File: config.mk
export PLATFORM = asap7
export DESIGN_NAME = glitc_intercom_cmd_sequencer
export DESIGN_NICKNAME = d
export VERILOG_FILES = /design/src/rtl/glitc_intercom_cmd_sequencer.sv
export SDC_FILE = /design/constraint.sdc
export NUM_CORES = 1
export LEC_CHECK = 0
export ABC_AREA = 1
export BUFFER_PORTS_ARGS = -buffer_cell BUFx2_ASAP7_75t_R
export CAP_MARGIN = 0
export CORE_UTILIZATION = 60
export CORNER = BC
export CTS_BUF_LIST = BUFx4_ASAP7_75t_R BUFx8_ASAP7_75t_R BUFx16f_ASAP7_75t_R
export DETAILED_ROUTE_END_ITERATION = 10
export PLACE_DENSITY = 0.81
export SYNTH_ARGS = -nofsm -noshare
export SYNTH_HDL_FRONTEND = slang
export SYNTH_SLANG_ARGS = --single-unit
File: constraint.sdc
# times in ps, capacitances in fF
create_clock -name clk_i -period 567 [get_ports clk_i]
set_input_delay 28.35 -clock clk_i [delete_from_list [all_inputs] [get_ports clk_i]]
set_output_delay 28.35 -clock clk_i [all_outputs]
set_load 1 [all_outputs]
File: src/rtl/glitc_intercom_cmd_sequencer.sv
// Link command sequencer: per-slot fixed-priority choice of SYNC > PING > PONG > TRAIN, plus ping round-trip timing.
// Commands are registered on the slot_i edge (1-cycle latency). No backpressure: requests wait in pending flags.
module glitc_intercom_cmd_sequencer #(
    parameter int SYNC_INTERVAL = 1024,
    parameter int TRAIN_SLOTS   = 64,
    parameter int PING_TIMEOUT  = 255
) (
    input  logic       clk_i,
    input  logic       rst_i,
    input  logic       slot_i,
    input  logic       train_req_i,
    input  logic       ping_req_i,
    input  logic       ping_rcvd_i,
    input  logic       pong_rcvd_i,
    output logic       sync_o,
    output logic       ping_o,
    output logic       pong_o,
    output logic       train_o,
    output logic       busy_o,
    output logic       ping_ok_o,
    output logic       ping_timeout_o,
    output logic [7:0] latency_o
);

    localparam int SCW = (SYNC_INTERVAL > 2) ? $clog2(SYNC_INTERVAL) : 1;
    localparam logic [SCW-1:0] SYNC_LAST  = SCW'(SYNC_INTERVAL - 1);
    localparam logic [7:0]     TRAIN_LOAD = 8'(TRAIN_SLOTS);
    localparam logic [7:0]     TO_LAST    = 8'(PING_TIMEOUT - 1);

    typedef enum logic {
        PING_IDLE = 1'b0,
        PING_WAIT = 1'b1
    } ping_state_t;

    ping_state_t    r_ping_state;
    logic [SCW-1:0] r_sync_cnt;
    logic           r_sync_pend;
    logic           r_ping_pend;
    logic           r_pong_pend;
    logic [7:0]     r_train_cnt;
    logic [7:0]     r_lat_cnt;
    logic           r_sync;
    logic           r_ping;
    logic           r_pong;
    logic           r_train;
    logic           r_ping_ok;
    logic           r_ping_timeout;
    logic [7:0]     r_latency;

    logic       w_sync_wrap;
    logic       w_sync_elig;
    logic       w_train_elig;
    logic       w_gnt_sync;
    logic       w_gnt_ping;
    logic       w_gnt_pong;
    logic       w_gnt_train;
    logic       w_ping_accept;
    logic       w_timeout;
    logic [7:0] w_lat_step;

    // The slot on which the counter wraps carries its own SYNC, keeping the period at exactly SYNC_INTERVAL slots.
    assign w_sync_wrap  = slot_i && (r_sync_cnt == SYNC_LAST);
    assign w_sync_elig  = r_sync_pend | w_sync_wrap;
    assign w_train_elig = (r_train_cnt != 8'd0);

    assign w_gnt_sync  = slot_i & w_sync_elig;
    assign w_gnt_ping  = slot_i & ~w_sync_elig & r_ping_pend;
    assign w_gnt_pong  = slot_i & ~w_sync_elig & ~r_ping_pend & r_pong_pend;
    assign w_gnt_train = slot_i & ~w_sync_elig & ~r_ping_pend & ~r_pong_pend & w_train_elig;

    assign w_ping_accept = ping_req_i & ~r_ping_pend & (r_ping_state == PING_IDLE);

    // A PONG landing on a slot edge counts that slot, so the reported latency matches the timeout threshold.
    assign w_lat_step = r_lat_cnt + {7'd0, slot_i};
    assign w_timeout  = (r_ping_state == PING_WAIT) & slot_i & ~pong_rcvd_i & (r_lat_cnt == TO_LAST);

    always_ff @(posedge clk_i or posedge rst_i) begin
        if (rst_i) begin
            r_ping_state   <= PING_IDLE;
            r_sync_cnt     <= '0;
            r_sync_pend    <= 1'b0;
            r_ping_pend    <= 1'b0;
            r_pong_pend    <= 1'b0;
            r_train_cnt    <= 8'd0;
            r_lat_cnt      <= 8'd0;
            r_sync         <= 1'b0;
            r_ping         <= 1'b0;
            r_pong         <= 1'b0;
            r_train        <= 1'b0;
            r_ping_ok      <= 1'b0;
            r_ping_timeout <= 1'b0;
            r_latency      <= 8'd0;
        end else begin
            r_ping_ok      <= 1'b0;
            r_ping_timeout <= 1'b0;

            if (slot_i) begin
                r_sync     <= w_gnt_sync;
                r_ping     <= w_gnt_ping;
                r_pong     <= w_gnt_pong;
                r_train    <= w_gnt_train;
                r_sync_cnt <= w_sync_wrap ? '0 : r_sync_cnt + 1'b1;
            end

            r_sync_pend <= w_sync_elig & ~w_gnt_sync;

            if (w_gnt_ping) begin
                r_ping_pend <= 1'b0;
            end else if (w_ping_accept) begin
                r_ping_pend <= 1'b1;
            end

            r_pong_pend <= (r_pong_pend & ~w_gnt_pong) | ping_rcvd_i;

            if (train_req_i) begin
                r_train_cnt <= TRAIN_LOAD;
            end else if (w_gnt_train) begin
                r_train_cnt <= r_train_cnt - 8'd1;
            end

            case (r_ping_state)
                PING_IDLE: begin
                    if (w_gnt_ping) begin
                        r_ping_state <= PING_WAIT;
                        r_lat_cnt    <= 8'd0;
                    end
                end
                PING_WAIT: begin
                    if (pong_rcvd_i) begin
                        r_latency    <= w_lat_step;
                        r_ping_ok    <= 1'b1;
                        r_ping_state <= PING_IDLE;
                    end else if (w_timeout) begin
                        r_ping_timeout <= 1'b1;
                        r_ping_state   <= PING_IDLE;
                    end else if (slot_i) begin
                        r_lat_cnt <= r_lat_cnt + 8'd1;
                    end
                end
                default: r_ping_state <= PING_IDLE;
            endcase
        end
    end

    assign sync_o         = r_sync;
    assign ping_o         = r_ping;
    assign pong_o         = r_pong;
    assign train_o        = r_train;
    assign ping_ok_o      = r_ping_ok;
    assign ping_timeout_o = r_ping_timeout;
    assign latency_o      = r_latency;
    assign busy_o         = r_sync_pend | r_ping_pend | r_pong_pend | w_train_elig
                          | (r_ping_state == PING_WAIT);

endmodule
# Word-level counts from Yosys, hierarchy flattened
# Cells that the tools add are included.
# word_totals
register_bits	44
elab_cells	76
input_bits	7
# classes
n_addsub	4
eq_ne	6
reduce_logical	6
n_mux	19
bitwise_logic	27
# op_table
op	n
2-to-1 mux 8 bit	6
case mux 8 bit (2 select lines)	1
AND 1 bit	14
adder 10 x 1 -> 10 bit, second input constant	1
equality test 10 bit, second input constant	1
2-to-1 mux 1 bit	10
2-to-1 mux 10 bit	1
adder 8 x 1 -> 8 bit	1
adder 8 x 1 -> 8 bit, second input constant	1
equality test 8 bit, second input constant	1
!= test 2 bit, second input constant	4
nonzero test 8 bit	1
subtractor 8 x 1 -> 8 bit, second input constant	1
inverter 1 bit	7
OR 1 bit	6
AND reduction 4 bit	1
nonzero test 2 bit	2
case mux 1 bit (2 select lines)	1
AND reduction 2 bit	1
logical AND 1 bit	1

# Logic depth before layout (Yosys ltp)
# Gate-level depths: netlist of run 1.
# depth
ltp_word	10
ltp_mapped	8
mapped_depth_nobuf	8

# Worst setup path after synthesis of run 1
# Ideal clock, no wire load.
# synth_path
path_type	reg2reg
startpoint	register r_train_cnt[0]
endpoint	register r_train_cnt[4]
stages_incl_launch_ff	8
path_buffers	0
setup_ps	14.9
t_arrival_ps	178.9
setup_slack_ps	373.2
path_cell_list	DFFASRHQNx1 > NAND2x2 > NOR3x2 > NAND3x2 > OAI21x1 > OAI21x1 > NAND2x1 > NAND2x2
# synth_via
elab_chain_cells	3
# synth_lines
item	line_no	text
start, declared	40	logic [7:0] r_train_cnt;
start signal, assigned	118	r_train_cnt <= r_train_cnt - 8'd1;
subtractor 8 x 1 -> 8 bit or nonzero test 8 bit (tied branches)	118, 64	
2-to-1 mux 8 bit or AND 1 bit (tied branches)	117, 69	
2-to-1 mux 8 bit or nonzero test 2 bit (tied branches)	--	
# Parallel ways exist; a longest one is shown, timed or not. The select of a mux whose other input is x is not followed.
# A chain may end at the register's enable or synchronous reset.

# Worst setup path in the final report of run 1
# layout_path
startpoint	register r_train_cnt[0]
endpoint	output port busy_o
# layout_via
elab_chain_cells	3
# layout_lines
item	line_no	text
nonzero test 8 bit	64	assign w_train_elig = (r_train_cnt != 8'd0);
OR 1 bit	152	assign busy_o = r_sync_pend | r_ping_pend | r_pong_pend | w_train_elig
OR 1 bit	153	| (r_ping_state == PING_WAIT);
end, declared	19	output logic busy_o,
# No other way between the ends.

==> results of run 1 <==
==> kinds of logic after synthesis <==
family,count (synthesis),synth area share [%]
xor gates and xnor gates,12,4.959
AOI/OAI and AO/OA,61,17.02
buffers and inverters,55,7.062
DFF,44,42.98
other,1,0.1127
and+or+nand+nor,102,27.87
==> area by class of cell <==
cell class	count	share of cell area, %
Sequential cell	44	37.45
Inverter	51	5.237
Timing Repair Buffer	24	3.961
Clock buffer	6	1.538
Multi-Input combinational cell	175	43.44
Tap cell	58	3.797
Clock inverter	2	0.2619
Tie cell	44	4.321
==> cells in the final DEF, fill, tap and decap left out, drive strengths merged <==
cell / n
OR4: 4
NAND3: 6
AOI21: 13
AND5: 1
OAI21: 18
XNOR2: 4
OR2: 1
INV: 53
OA21: 11
TIEHI: 44
NOR3: 4
AO21: 14
NAND2: 35
BUF: 30
AO22: 4
DFFASRHQN: 44
AND2: 9
XOR2: 8
NOR2: 34
AO32: 1
AND3: 8
==> worst max path at each step <==
stage,from,to,slack (ps),depth (start not counted)
finish,r_train_cnt[0],busy_o,325,6
global route,r_train_cnt[0],busy_o,316,6
global placement,slot_i,r_lat_cnt[5],361,9
CTS,r_train_cnt[0],busy_o,324,6
detailed placement,slot_i,r_lat_cnt[2],360,9
floorplan,r_train_cnt[0],r_train_cnt[4],373,7
==> metrics by stage <==
step	std cells	instance area, µm²	hold slack (ps)
3_5_place_dp	394	43.59	39.92
6_report	404	44.54	6.385
5_1_grt	404	44.54	5.679
4_1_cts	404	44.54	6.384
2_1_floorplan	318	40.69	29.66
3_3_place_gp	394	43.59	38.45
==> state kept, by name, indices dropped and copies added (netlist names), 8 cells and up <==
| name | cells |
|---|---|
| r_sync_cnt | 10 |
| latency_o | 8 |
| r_lat_cnt | 8 |
| r_train_cnt | 8 |
==> power breakdown <==
part / internal, mW / switching [mW] / total [mW] / leakage, nW
Sequential: 0.127 / 0.0337 / 0.161 / 4.78
Combinational: 0.0704 / 0.0914 / 0.162 / 15.8
Clock: 0.0302 / 0.0372 / 0.0675 / 0.598
Total: 0.228 / 0.162 / 0.390 / 21.2
==> routing by layer <==
metal  vias to the layer above  wire length [µm]
M7                           -                 0
M6                           0                 0
M5                           0                16
M4                          19                51
M3                         110               291
M2                        1352               222
M1                         958                 -
==> impl_metrics.yaml, run 1 <==
status:
  status: "completed"
clock_tree:
  hold_buffers: 2
  cts_setup_buffers: 0
  tritoncts: "done"
  insertion_delay_ps: 43
  clock-sinks: 44
  cts.clk_slew.worst_paths_ps: 19
  cts_buffer_depth: 2
  clockRootBuffer: "BUFx4"
  post_cts_resize_count: 0
  htreeDepth: 2
  cts_buffers: 5
worst_setup_path:
  critPathBufInv: 1
  crit_required_ps: 539
  r2r_cells: 7
  ff2ff_setup_slack_ps: 362
  critPathCaptureType: "primary output"
  cpPeakStageDelay_ps: 58
  crit_path_top_delay_cell: "DFFASRHQNx1"
  cp_common_cell: "OR4x1"
  cpLargestDelayFamily: "simple AND/OR/NAND/NOR gates"
  reg2reg_to: "r_train_cnt[5]"
  rr_startpoint: "r_train_cnt[0]"
  crit_path_max_fanout: 4
  critPathLaunchType: "register"
  arrival_ps: 214
  worstSetupPathType: "reg2out"
  worstPathCellList: "NAND2x2 > NOR2x1 > NAND2x1 > OR4x1 > OR4x1 > BUFx2"
global_routing:
  track_usage_pct: 7.631
  grt_max_degree: 45
  grt_use_m3_pct: 15.08
  grt_remaining_overflow: 0
  busiest_layer: "M2"
  grt.m2_usage_pct: 17.72
  grt_pass1_vias: 2283
  grt_pass1_wl_um: 994
  gr-usage-m4_pct: 2.367
timing:
  fmax_mhz: 4128
  timing.slew.headroom_pct: 67.61
  rsz0062_at_grt: "false"
  finalCriticalPeriod_ps: 242.2
  setup_violations: 0
  hold_viol: 0
  fin_ws_ps: 324.8
  skew_ps: 3.217
  finalSetupTns_ps: 0
  period_share_pct: 42.72
  drv_slew: 0
  worst_pin_slew_ps: 103.7
cells_and_area:
  fillerInstances: 345
  regArea_um2: 16.68
  syn_to_final_growth_pct: 14.76
  nets: 352
  drive_above_1_share_pct: 24.57
  final_util_pct: 71.18
  diodes: 0
  multiInputGateArea_um2: 19.35
synth:
  netlist.area_leader.share_pct: 42.98
  avgSynthCellArea_um2: 0.1411
  synthFlopType: "DFFASRHQNx1"
  yosysMostFrequentCell: "INVx1"
  synth-seq-cells: 44
  async_flop_share_pct: 100.0
  yosysUniqueCellTypes: 29
  netlist_area_um2: 38.81
  synthCells: 275
  synth-seq-area-share_pct: 42.98
  synth_top_area_cell: "DFFASRHQNx1"
  synth_warnings: 1
  synthTopCellsByArea: "DFFASRHQNx1 (43%), NOR2x1 (6.3%), NAND2x1 (6.1%)"
  ys_top_cells_by_count: "INVx1 (47), DFFASRHQNx1 (44), NOR2x1 (28)"
routing:
  finalWirelength_um: 582
  vias_per_cell: 6.037
  wire_per_inst_um: 1.441
  ant_nets: 0
  via_count: 2439
  drt_iter0_drc: 53
  firstDrtPassIters: 3
  drc: 0
pwr:
  p_leak_nw: 21.16
  power_uw: 390.1
  peakVddDrop_mv: 2.010
  power.density_nw_per_um2: 8757
place:
  hpwl_um: 455.4
  place_ws_ps: 360.3
  place_congestion: 0.5515
  io_buffers: 21
die:
  ios: 22
  core_region_area_um2: 62.58
  rows: 29
  die_area_um2: 100.8
  start_util_pct: 62.02
  die_h_um: 10.04
  die_w_um: 10.04
min_path:
  min_to: "ping_ok_o"
  hp-class: "in2reg"
  whs_path_depth: 2
  min_from: "pong_rcvd_i"
run:
  maxCapViolCount: 0
No activity file was read; power rests on OpenSTA's default activity.
==> run 2, diff against run 1 <==
--- a/config.mk
+++ b/config.mk
@@ -5,10 +5,10 @@
 export SDC_FILE = /design/constraint.sdc
 export NUM_CORES = 1
 export LEC_CHECK = 0
-export ABC_AREA = 1
+export ABC_AREA = 0
 export BUFFER_PORTS_ARGS = -buffer_cell BUFx2_ASAP7_75t_R
 export CAP_MARGIN = 0
-export CORE_UTILIZATION = 60
+export CORE_UTILIZATION = 59
 export CORNER = BC
 export CTS_BUF_LIST = BUFx4_ASAP7_75t_R BUFx8_ASAP7_75t_R BUFx16f_ASAP7_75t_R
 export DETAILED_ROUTE_END_ITERATION = 10
==> constraint.sdc (replaced) <==
# times in ps, capacitances in fF
create_clock -name clk_i -period 225 [get_ports clk_i]
set_input_delay 11.25 -clock clk_i [delete_from_list [all_inputs] [get_ports clk_i]]
set_output_delay 11.25 -clock clk_i [all_outputs]
set_load 1 [all_outputs]
==> run 2 against run 1 <==
Power is 140% higher; die area is 11% lower; clock power grew to 2.8 times the previous value; sequential cell count stayed put.
==> impl_metrics.yaml, run 2 <==
synth:
  netlist_area_um2: 33.02
  synthTopCellsByArea: "DFFASRHQNx1 (51%), NOR2x1 (5.0%), AO21x1 (4.8%)"
  synth-seq-cells: 44
  synthCells: 218
  netlist.area_leader.share_pct: 50.51
  synth_warnings: 1
  ys_top_cells_by_count: "DFFASRHQNx1 (44), INVx1 (31), NOR2x1 (19)"
  yosysUniqueCellTypes: 30
  synth_top_area_cell: "DFFASRHQNx1"
  synth-seq-area-share_pct: 50.51
  avgSynthCellArea_um2: 0.1515
  async_flop_share_pct: 100.0
  synthFlopType: "DFFASRHQNx1"
  yosysMostFrequentCell: "DFFASRHQNx1"
clock_tree:
  clockRootBuffer: "BUFx4"
  clock-sinks: 44
  insertion_delay_ps: 43
  cts.clk_slew.worst_paths_ps: 19
  tritoncts: "done"
  htreeDepth: 2
  cts_buffers: 5
  cts_buffer_depth: 2
cells_and_area:
  largest-register: "r_sync_cnt"
  mostFrequentLayoutCells: "DFFASRHQNx1 (44), TIEHIx1 (44), BUFx2 (32)"
  largest_reg_flops: 10
  fillerInstances: 278
  diodes: 0
  regArea_um2: 16.68
  drive_above_1_share_pct: 31.15
  multiInputGateArea_um2: 14.38
  nets: 311
  syn_to_final_growth_pct: 21.46
  design_area_um2: 40.11
die:
  rows: 27
  ios: 22
  start_util_pct: 60.79
  die_h_um: 9.481
  die_w_um: 9.481
  die_area_um2: 89.89
  core_region_area_um2: 54.33
routing:
  routedLengthm2_um: 200
  vias_per_cell: 6.184
  dr_wl_m4_um: 44
  drc: 0
  firstDrtPassIters: 2
  dr_wl_m3_um: 288
  highest_layer: "M5"
  wire_per_inst_um: 1.524
  drt_iter0_drc: 7
  finalWirelength_um: 547
  via_count: 2220
  ant_nets: 0
timing:
  period_share_pct: 94.57
  finalCriticalPeriod_ps: 212.8
  hold_viol: 0
  drv_slew: 0
  worst_pin_slew_ps: 97.81
  finalSetupTns_ps: 0
  fmax_mhz: 4700
  rsz0062_at_grt: "false"
  skew_ps: 2.955
  timing.hold.ws_ps: 1.358
  timing.slew.headroom_pct: 69.44
  setup_violations: 0
worst_setup_path:
  arrival_ps: 252
  reg2reg_to: "r_lat_cnt[7]"
  critPathCaptureType: "register"
  rr_startpoint: "r_lat_cnt[5]"
  crit_path_end: "r_lat_cnt[7]"
  crit_required_ps: 265
  critical_path.startpoint: "r_lat_cnt[5]"
  worstSetupPathType: "reg2reg"
  ff2ff_setup_slack_ps: 12
  critPathLaunchType: "register"
  r2r_cells: 5
  crit_path_max_fanout: 7
global_routing:
  grt_remaining_overflow: 0
  grt_pass1_wl_um: 922
  grt_pass1_vias: 2084
  grt_max_degree: 45
  track_usage_pct: 7.943
place:
  hpwl_um: 396.3
  placed_cell_area_um2: 38.37
  place_congestion: 0.5449
  io_buffers: 21
min_path:
  whs_path_depth: 4
  hp-class: "in2reg"
run:
  maxCapViolCount: 0
pwr:
  power.density_nw_per_um2: 23800
  p_leak_nw: 19.56
  peakVddDrop_mv: 6.000
status:
  status: "completed"
[run 2: cell types whose count changed after synthesis, sizes merged, moves of 3 or more]
| cell | previous run | this run |
|---|---|---|
| OAI21 | 18 | 5 |
| NOR2 | 34 | 19 |
| INV | 51 | 32 |
| AO22 | 4 | 0 |
| AO21 | 14 | 18 |
| NAND3 | 6 | 3 |
| OR3 | 0 | 10 |
| AND4 | 0 | 7 |
| NAND2 | 35 | 4 |
| AOI21 | 13 | 5 |
| XNOR2 | 4 | 9 |
| NOR3 | 4 | 0 |
[run 2: worst max-delay path, cell delays in order, from the launching register on]
cell	delay (ps)
DFFASRHQNx1	48
OR4x1	34
OR5x1	43
AO32x1	42
AND3x1	17
AO221x2	25
[run 2: per-layer routing]
metal / GRT usage [%] / vias to the layer above
M1: - / 857
M2: 16.84 / 1243
M3: 17.01 / 103
M4: 2.526 / 17
M5: 2.303 / 0
M6: 0 / 0
M7: 0 / -
[run 2: repair_timing]
| action | 4_1_cts | 5_1_grt |
|---|---|---|
| hold buffers | 11 | 0 |
| gates resized for setup | 0 | 0 |
| endpoints found under the hold margin | 22 | 0 |
| setup buffers | 0 | 0 |
[run 2: stage by stage]
step                instances  setup slack, ps  total power, mW  utilization, %
finish                    359            12.22           0.9545           73.83
global route              359            7.038           0.9835           73.83
CTS                       359            12.85           0.9552           73.83
detailed placement        340            15.85           0.7642           70.64
global placement          340            18.15           0.7605           70.64
floorplan                 261            13.45           0.7026               -
[run 2: cell families (layout without fill, tap and decap cells)]
logic type	Yosys count	count (layout)	share of synthesized area, %
buf+inv	38	82	5.828
compound gates	47	47	15.28
xor+xnor	15	15	7.285
simple gates	73	73	20.97
other cells	1	44	0.1325
flops	44	44	50.51
[run 2: worst min path at each step]
stage | startpoint | endpoint | slack, ps
2_1_floorplan | train_req_i | r_train_cnt[3] | 5
3_3_place_gp | train_req_i | r_train_cnt[3] | 18
3_5_place_dp | train_req_i | r_train_cnt[3] | 19
4_1_cts | ping_req_i | r_ping_pend | 2
5_1_grt | ping_req_i | r_ping_pend | 1
6_report | ping_req_i | r_ping_pend | 1
[run 2: final cells by class]
type | instances | share of cell area, %
Clock inverter | 1 | 0.1818
Tap cell | 54 | 3.926
Timing Repair Buffer | 42 | 7.997
Clock buffer | 7 | 2.145
Tie cell | 44 | 4.798
Sequential cell | 44 | 41.58
Inverter | 32 | 3.526
Multi-Input combinational cell | 135 | 35.84
[run 2: where the power goes]
| group | internal, mW | leakage [nW] | switching [mW] |
|---|---|---|---|
| Sequential | 0.336 | 4.79 | 0.0703 |
| Combinational | 0.188 | 14.0 | 0.169 |
| Clock | 0.0956 | 0.734 | 0.0956 |
| Total | 0.619 | 19.6 | 0.335 |
==> run 3, diff against run 2 <==
--- a/config.mk
+++ b/config.mk
@@ -6,13 +6,14 @@
 export NUM_CORES = 1
 export LEC_CHECK = 0
 export ABC_AREA = 0
-export BUFFER_PORTS_ARGS = -buffer_cell BUFx2_ASAP7_75t_R
 export CAP_MARGIN = 0
-export CORE_UTILIZATION = 59
+export CORE_UTILIZATION = 56
 export CORNER = BC
 export CTS_BUF_LIST = BUFx4_ASAP7_75t_R BUFx8_ASAP7_75t_R BUFx16f_ASAP7_75t_R
 export DETAILED_ROUTE_END_ITERATION = 10
-export PLACE_DENSITY = 0.81
+export DONT_BUFFER_PORTS = 1
+export PLACE_DENSITY = 0.77
+export REMOVE_ABC_BUFFERS = 1
 export SYNTH_ARGS = -nofsm -noshare
 export SYNTH_HDL_FRONTEND = slang
 export SYNTH_SLANG_ARGS = --single-unit
==> constraint.sdc (replaced) <==
# times in ps, capacitances in fF
create_clock -name clk_i -period 175 [get_ports clk_i]
set_input_delay 8.75 -clock clk_i [delete_from_list [all_inputs] [get_ports clk_i]]
set_output_delay 8.75 -clock clk_i [all_outputs]
set_load 1 [all_outputs]
==> run 3 against run 2 <==
The flow now finishes with violations (negative setup slack); register-to-register slack worse by 35 ps; combinational power up 90%; fmax up 7.7%; critical path depth unchanged; clock skew down 0.23 ps; power up 48%; sequential power up 21%; routed wire length up 17%; count of clock-buffer cells in the layout up 1; clock power up 26%; hold slack better by 1.9 ps.
==> impl_metrics.yaml, run 3 (synthesis gave the netlist of run 2 again) <==
status:
  status: "finished with violations"
  violations: "negative setup slack"
min_path:
  hp-class: "in2reg"
  whs_path_depth: 4
cells_and_area:
  fillerInstances: 254
  largest-register: "r_sync_cnt"
  final_util_pct: 77.99
  drive_above_1_share_pct: 42.58
  mostFrequentLayoutCells: "BUFx3 (54), DFFASRHQNx1 (44), TIEHIx1 (44)"
  syn_to_final_growth_pct: 35.94
  largest_reg_flops: 10
  layout_commonest_cell: "BUFx3"
  nets: 363
  diodes: 0
worst_setup_path:
  critical_path.startpoint: "r_lat_cnt[4]"
  arrival_ps: 236
  ff2ff_setup_slack_ps: -23
  critPathLaunchType: "register"
  worstSetupPathType: "reg2reg"
  crit_required_ps: 214
  r2r_cells: 5
  reg2reg_to: "r_lat_cnt[7]"
  crit_path_end: "r_lat_cnt[7]"
  rr_startpoint: "r_lat_cnt[4]"
  crit_path_max_fanout: 7
  critPathCaptureType: "register"
die:
  ios: 22
  die_w_um: 9.679
  die_h_um: 9.679
  core_region_area_um2: 57.56
  rows: 28
  die_area_um2: 93.68
  start_util_pct: 57.37
timing:
  finalCriticalPeriod_ps: 197.5
  timing.hold.ws_ps: 3.217
  setup_violations: 14
  timing.slew.headroom_pct: 69.19
  rsz0062_at_grt: "true"
  worst_pin_slew_ps: 98.59
  drv_slew: 0
  hold_viol: 0
  fmax_mhz: 5062
  fin_ws_ps: -22.53
  skew_ps: 2.724
  period_share_pct: 112.9
routing:
  ant_nets: 0
  wire_per_inst_um: 1.552
  vias_per_cell: 6.048
  drt_iter0_drc: 29
  drc: 0
  dr_wl_m4_um: 78
  finalWirelength_um: 641
  dr_wl_m3_um: 335
  firstDrtPassIters: 2
  via_count: 2498
  highest_layer: "M5"
  routedLengthm2_um: 214
pwr:
  peakVddDrop_mv: 6.922
  power.density_nw_per_um2: 31380
  p_leak_nw: 25.27
  power_mw: 1.409
place:
  place_congestion: 0.5276
  io_buffers: 0
  place_ws_ps: -24.82
  hpwl_um: 417.9
clock_tree:
  htreeDepth: 2
  insertion_delay_ps: 42
  clock-sinks: 44
  tritoncts: "done"
  cts_buffers: 5
  cts_buffer_depth: 2
  cts.clk_slew.worst_paths_ps: 19
  clockRootBuffer: "BUFx4"
run:
  maxCapViolCount: 0
global_routing:
  grt_pass1_wl_mm: 1.031
  grt_max_degree: 45
  grt_pass1_vias: 2319
  grt_remaining_overflow: 0
  track_usage_pct: 8.850
==> run 3: cell count changes in the layout (fill, tap and decap cells not counted), sizes merged <==
cell  previous run  this run
INV             33        32
BUF             49       102
==> run 3: worst min-delay path by stage <==
stage | startpoint | end
after floorplan | train_req_i | r_train_cnt[3]
after detailed placement | train_req_i | r_train_cnt[3]
final | slot_i | pong_o
after global routing | slot_i | r_lat_cnt[1]
after global placement | train_req_i | r_train_cnt[3]
after CTS | slot_i | r_lat_cnt[1]
==> run 3: per-stage QoR <==
stage	cell area [µm²]	setup TNS [ps]	std cells
2_1_floorplan	34.39	-285.1	255
3_3_place_gp	39.56	-165.2	350
3_5_place_dp	39.56	-183.7	350
4_1_cts	43.68	-158.7	401
5_1_grt	44.89	-223.6	413
6_report	44.89	-176.4	413
==> run 3: timing repair <==
item | in CTS | in global routing
hold endpoints to repair | 77 | 0
setup buffers | 6 | 12
hold buffers | 37 | 0
gates resized for setup | 1 | 6
setup endpoints to repair | 14 | 19
pin swaps | 12 | 14
==> run 3: cell type report <==
| class | instances | area [µm²] | area share [%] |
|---|---|---|---|
| multi-input cells | 135 | 14.46 | 32.22 |
| inverters | 32 | 1.443 | 3.215 |
| tie cells | 44 | 1.925 | 4.287 |
| clock buffers | 8 | 0.8894 | 1.981 |
| flip-flops and latches | 44 | 16.68 | 37.15 |
| well taps | 56 | 1.633 | 3.638 |
| repair buffers | 94 | 7.859 | 17.51 |
==> run 3: worst max-delay path, cell delays in order, from the launching register on <==
cell and delay [ps]:
DFFASRHQNx1 44, OR4x1 31, OR5x1 41, AO32x2 39, AND3x1 15, AO221x2 25
==> run 3: report_power, final <==
part           switching [mW]  internal (mW)  total [mW]  leakage [nW]
registers              0.0598          0.432       0.492          4.79
clock network           0.118          0.121       0.240         0.685
logic                   0.292          0.385       0.677          19.8
==> run 3: layer usage <==
metal | track usage, % | vias up
M2 | 18.77 | 1359
M7 | 0 | -
M5 | 2.067 | 0
M1 | - | 961
M4 | 2.748 | 15
M6 | 0 | 0
M3 | 19.31 | 163
